File: src/rtl/spi_stabilizer.sv
// SPI power-up clock detector: counts consecutive SCLK edges with CS and MOSI high.
// Define SPI_STABILIZER_COUNT_OUT_EN to expose the qualifying-edge counter as ClockCount.
module spi_stabilizer #(
    parameter int REQUIRED_CLOCKS = 74,
    parameter int CNT_WIDTH       = 7
) (
    input  logic                 CLK,
    input  logic                 reset,
    input  logic                 MOSI,
    input  logic                 CS,
`ifdef SPI_STABILIZER_COUNT_OUT_EN
    output logic [CNT_WIDTH-1:0] ClockCount,
`endif
    output logic                 IsInitialized
);

    localparam logic [CNT_WIDTH-1:0] LAST_CNT = CNT_WIDTH'(REQUIRED_CLOCKS - 1);

    typedef enum logic {
        ST_WAIT = 1'b0,
        ST_INIT = 1'b1
    } state_t;

    state_t               state_q, state_d;
    logic [CNT_WIDTH-1:0] cnt_q, cnt_d;
    logic                 qualify;

    always_ff @(posedge CLK) begin
        if (reset) begin
            state_q <= ST_WAIT;
            cnt_q   <= '0;
        end else begin
            state_q <= state_d;
            cnt_q   <= cnt_d;
        end
    end

    // Once initialized the counter simply holds, which leaves it saturated at REQUIRED_CLOCKS.
    always_comb begin
        state_d = state_q;
        cnt_d   = cnt_q;
        qualify = CS & MOSI;
        if (state_q == ST_WAIT) begin
            if (qualify) begin
                cnt_d = cnt_q + CNT_WIDTH'(1);
                if (cnt_q == LAST_CNT) begin
                    state_d = ST_INIT;
                end
            end else begin
                cnt_d = '0;
            end
        end
    end

    assign IsInitialized = (state_q == ST_INIT);

`ifdef SPI_STABILIZER_COUNT_OUT_EN
    assign ClockCount = cnt_q;
`endif

endmodule

File: config.mk
export PLATFORM = asap7
export DESIGN_NAME = spi_stabilizer
export DESIGN_NICKNAME = d
export VERILOG_FILES = /design/src/rtl/spi_stabilizer.sv
export SDC_FILE = /design/constraint.sdc
export NUM_CORES = 1
export LEC_CHECK = 0
export BUFFER_PORTS_ARGS = -buffer_cell BUFx4_ASAP7_75t_R
export CORE_AREA = 1 1 5.1 5.3
export CORNER = BC
export DETAILED_ROUTE_END_ITERATION = 12
export DIE_AREA = 0 0 6.1 6.3
export GPL_TIMING_DRIVEN = 0
export PLACE_DENSITY_LB_ADDON = 0.2
export SYNTH_ARGS = -nofsm -noshare
export SYNTH_HDL_FRONTEND = slang
export SYNTH_SLANG_ARGS = --single-unit
File: constraint.sdc
# times in ps, capacitances in fF
create_clock -name CLK -period 160 [get_ports CLK]
set_clock_uncertainty 20 [all_clocks]
set_input_delay 8 -clock CLK [delete_from_list [all_inputs] [get_ports CLK]]
set_output_delay 8 -clock CLK [all_outputs]
set_load 0.5 [all_outputs]
[Yosys cells after proc, flatten, opt, wreduce, memory -nomap -nowiden]
Index checks and enable logic that the tools add are counted.
Word-level totals
  bits in registers: 8
  logic and storage cells: 9
  output and inout bits: 1
Operators by class
  bitwise gates (word level): 1
  add/subtract/negate cells: 1
  muxes and demuxes: 4
  eq/ne operators: 1
Operators by type and width (number)
  adder 7 x 1 -> 7 bit (second input constant): 1
  equality test 7 bit (second input constant): 1
  two-way mux 7 bit: 1
  two-way mux 1 bit: 3
  bitwise AND 1 bit: 1

[Depth between registers and ports, before layout]
Gate-level depths: netlist of the first run.
  depth after elaboration: 4
  mapped depth: 4

[Least setup slack after synthesis of the first run]
Ideal clock, no wire load.
  kind: reg-to-reg
  from: reg state_q, in the netlist IsInitialized
  to: reg cnt_q[5]
  data arrival time: 127.8 ps
  buffers on the path: 0
  setup slack: -3.0 ps
  stages on the path, launching flop included: 5
  clock period less this slack: 163.0 ps
  cells stage by stage: DFFHQNx1 INVx5 OR5x1 OAI21x1 OA211x2
RTL lines
  start: declaration: RTL line 24  | state_t state_q, state_d;
  start signal: assignment: RTL line 33  | state_q <= state_d;
  end signal: assignment: RTL line 34  | cnt_q <= cnt_d;
  end: declaration: RTL line 25  | logic [CNT_WIDTH-1:0] cnt_q, cnt_d;

==> reports/qor.yml, run 1 <==
min_path:
  min_from: "MOSI"
  hold_end: "cnt_q[4]"
  holdPathStages: 5
  hold_path_class: "in2reg"
sta:
  finalSetupViolCount: 0
  finalHoldViolCount: 0
  slew_headroom: 0.858
  min_period_over_period: 0.997
  worst_pin_slew_ps: 45.6
  period_minus_slack_ps: 160
  worst_slack_ps: 0.442
  fmax_mhz: 6270
  slew_viol_final: 0
global_routing:
  grt_usage: 0.0298
  grt_pass1_vias: 332
  grt_max_degree: 9
  grt-ovfl-total: 0
  grt_pass1_wl_um: 137
worst_setup_path:
  worstReg2RegEnd: "cnt_q[5]"
  crit_path_end_kind: "register"
  cpPeakStageDelay_ps: 50
  required_ps: 163
  cp_slowest_cell: "DFFHQNx2"
  cp_cell_sequence: "INVx5 > OR5x1 > OAI21x1 > OA211x2"
  path_depth: 4
  r2r_cells: 4
  crit_path_max_fanout: 5
  path_buf_inv: 1
  startpoint_type: "register"
  path_delay_family: "flip-flops"
  worst-setup-path-type: "reg2reg"
  worstPathArrival_ps: 162
  r2r_slack_ps: 0.4
  reg2reg_from: "IsInitialized"
synthesis:
  syn_inst: 36
  syn_area_per_cell_um2: 0.141
  syn_nets: 40
  ys_seq_area_frac: 0.461
  ys_ff_latch: 8
  yosysWarnings: 1
  synth_cell_types: 16
  syn-cell-area_um2: 5.06
cts:
  cts_tree: "done"
  cts_resized: 0
  cts_made_buffers: 3
  clock_latency_ps: 28
  clock_sinks: 8
  ctsHtreeMaxLevel: 1
  root_buffer: "BUFx2"
  cts_max_path_buffers: 2
  clk_transition_reported_paths_ps: 13
drt:
  drc: 0
  first_iter_violations: 1
  wl_per_cell_um: 1.04
  route.vias.total: 375
  drtAntennaViolNets: 0
  wl_um: 84
  vias_per_cell: 4.63
  drt_first_pass_iters: 2
status:
  outcome: "completed"
pwr:
  p_leak_uw: 0.00446
  power.density_nw_per_um2: 19900
  totalPowerFinal_uw: 144
  peakVddDrop_mv: 4.15
  p_sw_frac: 0.214
  power_frac_seq: 0.534
  power.clock.fraction: 0.418
  intPower_uw: 113
  p_sw_uw: 30.9
  combinationalPowerShare: 0.048
finish:
  drive_gt1_frac: 0.451
  multi_input_area_um2: 2.49
  syn2layout_area_growth_pct: 43.2
  seq_area_um2: 2.35
  design_area_um2: 7.25
  fill_cells: 94
  fin_cells: 81
  diodes: 0
  nets: 56
floorplan:
  rows: 15
  core_um2: 16.4
  die_w_um: 6.10
  die_y_um: 6.30
  dieArea_um2: 38.4
  ios: 5
  start_util: 0.308
job:
  cap_violations: 0
placed_design:
  place_area_um2: 6.36
  gp_congestion: 0.457
  port_buffers: 4
  dp_worst_setup_slack_ps: -4.33
  hpwl_um: 58.6
  dp_cells: 70
[metal layers]
metal	GRT usage	vias to the layer above	share of wire	wire length [um]
M1	-	158	-	-
M4	0.0252	8	0.083	7
M3	0.0488	14	0.49	41
M2	0.0574	195	0.36	30
M6	0	0	0	0
M5	0.0185	0	0.060	5
M7	0	-	0	0
[cell usage in the layout (no fill, tap or decap)]
| cell type | count |
|---|---|
| INVx1 | 3 |
| AOI21x1 | 2 |
| OR4x2 | 1 |
| BUFx3 | 6 |
| AND4x1 | 2 |
| NAND2x1 | 3 |
| XNOR2x2 | 1 |
| DFFHQNx1 | 7 |
| OAI21x1 | 4 |
| OA211x2 | 1 |
| INVx5 | 1 |
| DFFHQNx2 | 1 |
| AND3x2 | 1 |
| BUFx2 | 5 |
| OR3x1 | 3 |
| BUFx4 | 4 |
| OA21x2 | 1 |
| AND3x1 | 3 |
| OR5x1 | 1 |
| AND2x2 | 1 |
[stage by stage]
stage,hold slack [ps],utilization,setup TNS [ps]
3_5_place_dp,21.2,0.388,-6.41
2_1_floorplan,-0.104,-,0
3_3_place_gp,20.0,0.388,-3.55
4_1_cts,0.539,0.410,0
5_1_grt,1.08,0.442,-2.48
6_report,0.927,0.442,0
[final cells by class]
type / instances / area share
inverter: 4 / 0.0322
tap: 30 / 0.121
timing repair buffer: 11 / 0.139
clock buffer: 4 / 0.0402
multi-input combinational: 24 / 0.344
sequential: 8 / 0.324
[worst max-delay path by stage]
stage	start	to	slack [ps]
6_report	IsInitialized	cnt_q[5]	0.4
5_1_grt	IsInitialized	cnt_q[5]	-1
4_1_cts	IsInitialized	cnt_q[5]	0.9
3_5_place_dp	IsInitialized	cnt_q[5]	-4
3_3_place_gp	IsInitialized	cnt_q[5]	-3
2_1_floorplan	IsInitialized	cnt_q[5]	0.7
[cell families after synthesis]
family                 synth area share
AO/OA/AOI/OAI                     0.182
XOR/XNOR                         0.0317
buffers and inverters            0.0461
flip-flops                        0.461
AND/OR/NAND/NOR                   0.280
[repair_timing]
action                                  in CTS  in global routing
endpoints found under the setup margin       0                  2
endpoints found under the hold margin        7                  0
setup buffers                                0                  6
hold buffers                                 1                  0
[Yosys cell counts, drive strengths merged]
cell type | number | area (um2)
DFFHQN | 8 | 2.33
AND3 | 4 | 0.365
INV | 4 | 0.233
OAI21 | 4 | 0.467
NAND2 | 3 | 0.262
OR3 | 3 | 0.262
AND4 | 2 | 0.204
AOI21 | 2 | 0.233
AND2 | 1 | 0.0875
OA211 | 1 | 0.117
OA21 | 1 | 0.102
OR4 | 1 | 0.117
OR5 | 1 | 0.117
XNOR2 | 1 | 0.160
[power by group through the flow]
stage,registers [uW],clock network (uW),logic (uW)
2_1_floorplan,79.2,0,3.27
3_3_place_gp,79.3,0,6.35
3_5_place_dp,79.3,0,6.51
4_1_cts,77.0,61.2,7.03
5_1_grt,77.0,63.6,7.19
6_report,77.0,60.3,6.98
[tightest hold or removal path, cell delays in order]
cell	delay [ps]
BUFx4	16
NAND2x1	8
AOI21x1	15
OAI21x1	8
AOI21x1	6
[sequential cells by signal, summed over array words and instances (netlist names)]
name	count
IsInitialized	1
cnt_q	7
Note: power is estimated with default switching activity, not from simulation.
==> inputs of run 2 (changes only) <==
--- a/config.mk
+++ b/config.mk
@@ -12,6 +12,8 @@
 export DIE_AREA = 0 0 6.1 6.3
 export GPL_TIMING_DRIVEN = 0
 export PLACE_DENSITY_LB_ADDON = 0.2
+export REMOVE_ABC_BUFFERS = 1
 export SYNTH_ARGS = -nofsm -noshare
 export SYNTH_HDL_FRONTEND = slang
 export SYNTH_SLANG_ARGS = --single-unit
+export TNS_END_PERCENT = 10
==> run 2 against run 1 <==
- sequential share of layout area rose by 2.0 points
- first-iteration DRC count fell by 100%
- hold slack improved by 1.3 ps
- critical path depth did not move
- utilization fell by 2.6 points
- largest power group unchanged
==> reports/qor.yml, run 2 (synthesis gave the netlist of run 1 again) <==
pwr:
  power.clock.fraction: 0.378
  p_sw_frac: 0.219
  combinationalPowerShare: 0.052
  p_sw_uw: 29.6
  p_leak_uw: 0.00389
  intPower_uw: 106
  peakVddDrop_mv: 3.61
  power_frac_seq: 0.570
  power.density_nw_per_um2: 19800
worst_setup_path:
  cpPeakStageDelay_ps: 50
  cp_cell_sequence: "INVx5 > OR5x1 > OAI21x1 > OA211x2"
  cp_slowest_cell: "DFFHQNx2"
  worstPathArrival_ps: 158
  required_ps: 161
  worst-setup-path-type: "reg2reg"
  crit_path_max_fanout: 6
  crit_path_end_kind: "register"
  startpoint_type: "register"
global_routing:
  grt_pass1_wl_um: 152
  grt_pass1_vias: 352
  grt-ovfl-total: 0
  grt_max_degree: 9
  grt_usage: 0.0333
cts:
  cts_made_buffers: 3
  ctsHtreeMaxLevel: 1
  cts_tree: "done"
  clock_sinks: 8
  root_buffer: "BUFx2"
  clock_latency_ps: 28
  clk_transition_reported_paths_ps: 11
  cts_max_path_buffers: 2
finish:
  final_common_cell: "DFFHQNx1"
  final_cell_mix: "DFFHQNx1, OAI21x1, BUFx2, BUFx4"
  largest-register: "cnt_q"
  drive_gt1_frac: 0.391
  syn2layout_area_growth_pct: 34.9
  diodes: 0
  largest_reg_flops: 7
  nets: 52
sta:
  period_minus_slack_ps: 157
  rsz0062_at_grt: "false"
  worst_pin_slew_ps: 46.3
  slew_viol_final: 0
  finalHoldViolCount: 0
  slew_headroom: 0.855
  min_period_over_period: 0.979
  finalSetupTns_ps: 0
  worst_slack_ps: 3.34
  fmax_mhz: 6380
  whs_ps: 2.26
  finalSetupViolCount: 0
floorplan:
  dieArea_um2: 38.4
  start_util: 0.308
  rows: 15
  core_um2: 16.4
  ios: 5
  die_y_um: 6.30
  die_w_um: 6.10
placed_design:
  hpwl_um: 57.7
  port_buffers: 4
  dp_worst_setup_slack_ps: -8.29
  gp_congestion: 0.457
drt:
  wl_per_cell_um: 1.14
  wl_m3_um: 40
  drtAntennaViolNets: 0
  drc: 0
  first_iter_violations: 0
  route.vias.total: 367
  vias_per_cell: 4.83
  wl_m4_um: 10
  drt_first_pass_iters: 1
  drt-m2-wl_um: 30
  wl_um: 87
status:
  outcome: "completed"
min_path:
  hold_path_class: "in2reg"
job:
  cap_violations: 0
-- run 2: critical path, delay by kind of cell (launching register included) --
| family | cells | cell delay [ps] |
|---|---|---|
| AO/OA/AOI/OAI | 2 | 32 |
| buffers and inverters | 1 | 9 |
| flip-flops | 1 | 50 |
| AND/OR/NAND/NOR | 1 | 38 |
-- run 2: what timing repair did --
| action | CTS | global route |
|---|---|---|
| hold buffers | 1 | 0 |
| gates resized for setup | 1 | 0 |
| pin swaps | 1 | 0 |
| setup endpoints to repair | 2 | 2 |
| setup buffers | 1 | 1 |
| hold endpoints to repair | 7 | 0 |
-- run 2: final timing paths --
path                  from        to  slack (ps)  cells past startpoint
max reg2reg  IsInitialized  cnt_q[5]           3                      4
min                  reset  cnt_q[4]           2                      5
max          IsInitialized  cnt_q[5]           3                      4
min reg2reg       cnt_q[6]  cnt_q[6]          28                      2
-- run 2: layout make-up --
cell class                      instances  area, um2
Clock buffer                            3      0.219
Timing Repair Buffer                    7      0.656
Inverter                                4      0.233
Fill cell                              93       9.58
Sequential cell                         8       2.35
Tap cell                               30      0.875
Multi-Input combinational cell         24       2.49
-- run 2: metrics by stage --
step | power (uW) | cell area [um2] | utilization | cells
final | 135 | 6.82 | 0.416 | 76
after global routing | 139 | 6.82 | 0.416 | 76
after CTS | 136 | 6.74 | 0.411 | 75
after detailed placement | 85.8 | 6.34 | 0.387 | 70
after global placement | 85.7 | 6.34 | 0.387 | 70
after floorplan | 82.5 | 5.06 | - | 36
-- run 2: power by group through the flow --
| stage | Clock [uW] | Sequential [uW] | Combinational, uW |
|---|---|---|---|
| 6_report | 51.2 | 77.0 | 7.00 |
| 5_1_grt | 54.8 | 77.0 | 7.35 |
| 4_1_cts | 51.9 | 77.0 | 7.04 |
| 3_5_place_dp | 0 | 79.3 | 6.51 |
| 3_3_place_gp | 0 | 79.3 | 6.35 |
| 2_1_floorplan | 0 | 79.2 | 3.27 |
-- run 2: metal layers --
| metal | track usage | part of all wire | vias to the layer above |
|---|---|---|---|
| M4 | 0.0321 | 0.11 | 6 |
| M2 | 0.0667 | 0.34 | 190 |
| M3 | 0.0570 | 0.46 | 22 |
| M5 | 0.0109 | 0.046 | 0 |
| M1 | - | - | 149 |
| M6 | 0 | 0 | 0 |
| M7 | 0 | 0 | - |
==> inputs of run 3 (changes only) <==
--- a/config.mk
+++ b/config.mk
@@ -10,7 +10,6 @@
 export CORNER = BC
 export DETAILED_ROUTE_END_ITERATION = 12
 export DIE_AREA = 0 0 6.1 6.3
-export GPL_TIMING_DRIVEN = 0
 export PLACE_DENSITY_LB_ADDON = 0.2
 export REMOVE_ABC_BUFFERS = 1
 export SYNTH_ARGS = -nofsm -noshare
==> constraint.sdc (replaced) <==
# times in ps, capacitances in fF
create_clock -name CLK -period 205 [get_ports CLK]
set_clock_uncertainty 20 [all_clocks]
set_input_delay 10.25 -clock CLK [delete_from_list [all_inputs] [get_ports CLK]]
set_output_delay 10.25 -clock CLK [all_outputs]
set_load 0.5 [all_outputs]
==> run 3 against run 2 <==
- sequential power down 22%
- power down 23%
- hold slack improved by 2.8 ps
- via count is 6.3% lower
- final cell count shrank 2.6%
- maximum frequency decreased by 3.7%
- clock power is 24% lower
- register-to-register slack better by 39 ps
- sequential share of layout area is 0.76 points higher
- non-clock buffer count decreased by 2
- critical path depth unchanged
==> reports/qor.yml, run 3 (synthesis gave the netlist of run 1 again) <==
drt:
  wl_um: 79
  drtAntennaViolNets: 0
  drt-m2-wl_um: 29
  first_iter_violations: 2
  wl_m3_um: 38
  route.vias.total: 344
  vias_per_cell: 4.65
  drt_first_pass_iters: 2
  wl_m4_um: 5
  wl_per_cell_um: 1.07
  drc: 0
floorplan:
  rows: 15
  dieArea_um2: 38.4
  die_w_um: 6.10
  core_um2: 16.4
  die_y_um: 6.30
  ios: 5
  start_util: 0.308
pwr:
  power.density_nw_per_um2: 15700
  p_leak_uw: 0.00353
  peakVddDrop_mv: 2.51
sta:
  finalHoldViolCount: 0
  slew_viol_final: 0
  min_period_over_period: 0.794
  period_minus_slack_ps: 163
  fmax_mhz: 6150
  worst_slack_ps: 42.3
  finalSetupViolCount: 0
  slew_headroom: 0.850
  finalSetupTns_ps: 0
  worst_pin_slew_ps: 48.1
  rsz0062_at_grt: "false"
worst_setup_path:
  r2r_slack_ps: 42
  startpoint_type: "register"
  cp_slowest_cell: "DFFHQNx1"
  worst-setup-path-type: "reg2reg"
  crit_path_end_kind: "register"
  r2r_cells: 4
  path_depth: 4
  worstPathArrival_ps: 163
  required_ps: 206
  path_buf_inv: 1
  crit_path_max_fanout: 6
  cp_cell_sequence: "INVx5 > OR5x1 > OAI21x1 > OA211x2"
  cpPeakStageDelay_ps: 53
  path_delay_family: "flip-flops"
finish:
  drive_gt1_frac: 0.341
  multi_input_area_um2: 2.49
  final_common_cell: "DFFHQNx1"
  diodes: 0
  nets: 50
  design_area_um2: 6.63
  largest-register: "cnt_q"
  fill_cells: 94
  largest_reg_flops: 7
  final_cell_mix: "DFFHQNx1, OAI21x1, BUFx2, BUFx4"
  final_util: 0.404
  seq_area_um2: 2.33
  syn2layout_area_growth_pct: 31.1
cts:
  root_buffer: "BUFx2"
  clock_latency_ps: 27
  cts_made_buffers: 3
  clk_transition_reported_paths_ps: 11
  cts_resized: 0
  cts_tree: "done"
  clock_sinks: 8
  ctsHtreeMaxLevel: 1
  cts_max_path_buffers: 2
min_path:
  hold_path_class: "in2reg"
  holdPathStages: 5
global_routing:
  grt-ovfl-total: 0
  grt_usage: 0.0292
  grt_max_degree: 9
  grt_pass1_wl_um: 135
  grt_pass1_vias: 346
placed_design:
  place_area_um2: 6.34
  gp_congestion: 0.457
  hpwl_um: 61.3
  dp_worst_setup_slack_ps: 37.5
  port_buffers: 4
job:
  cap_violations: 0
status:
  outcome: "completed"
-- run 3: final cells by class --
type / instances / area share
multi-input cells: 24 / 0.376
flip-flops and latches: 8 / 0.352
well taps: 30 / 0.132
repair buffers: 5 / 0.0725
inverters: 4 / 0.0352
clock buffers: 3 / 0.0330
-- run 3: worst min-delay path, cell delays in order --
cell and delay [ps]:
BUFx4 16, NAND2x1 8, AOI21x1 15, OAI21x1 8, AOI21x1 6
-- run 3: where the power goes --
part | total (uW) | switching (uW) | internal [uW]
Clock | 38.8 | 19.3 | 19.6
Combinational | 5.47 | 2.08 | 3.39
Sequential | 60.1 | 0.694 | 59.4
Total | 104 | 22.0 | 82.4
-- run 3: path summary, 6_finish.rpt --
kind                 start  endpoint
max          IsInitialized  cnt_q[5]
min                   MOSI  cnt_q[4]
max reg2reg  IsInitialized  cnt_q[5]
min reg2reg       cnt_q[4]  cnt_q[4]
-- run 3: metrics by stage --
stage	hold WS, ps	cells	power [uW]
after floorplan	2.15	36	64.4
after global placement	22.3	70	66.9
after detailed placement	23.6	70	67.0
after CTS	4.55	74	105
after global routing	4.16	74	108
final	5.08	74	104
-- run 3: routing by layer --
layer	vias to the layer above	part of all wire	GRT usage
M1	145	-	-
M2	180	0.37	0.0584
M3	14	0.48	0.0504
M4	5	0.063	0.0115
M5	0	0.063	0.0250
M6	0	0	0
M7	-	0	0
-- run 3: timing repair --
item	4_1_cts	5_1_grt
hold endpoints to repair	7	0
hold buffers	1	0
setup buffers	0	0
setup endpoints to repair	0	0
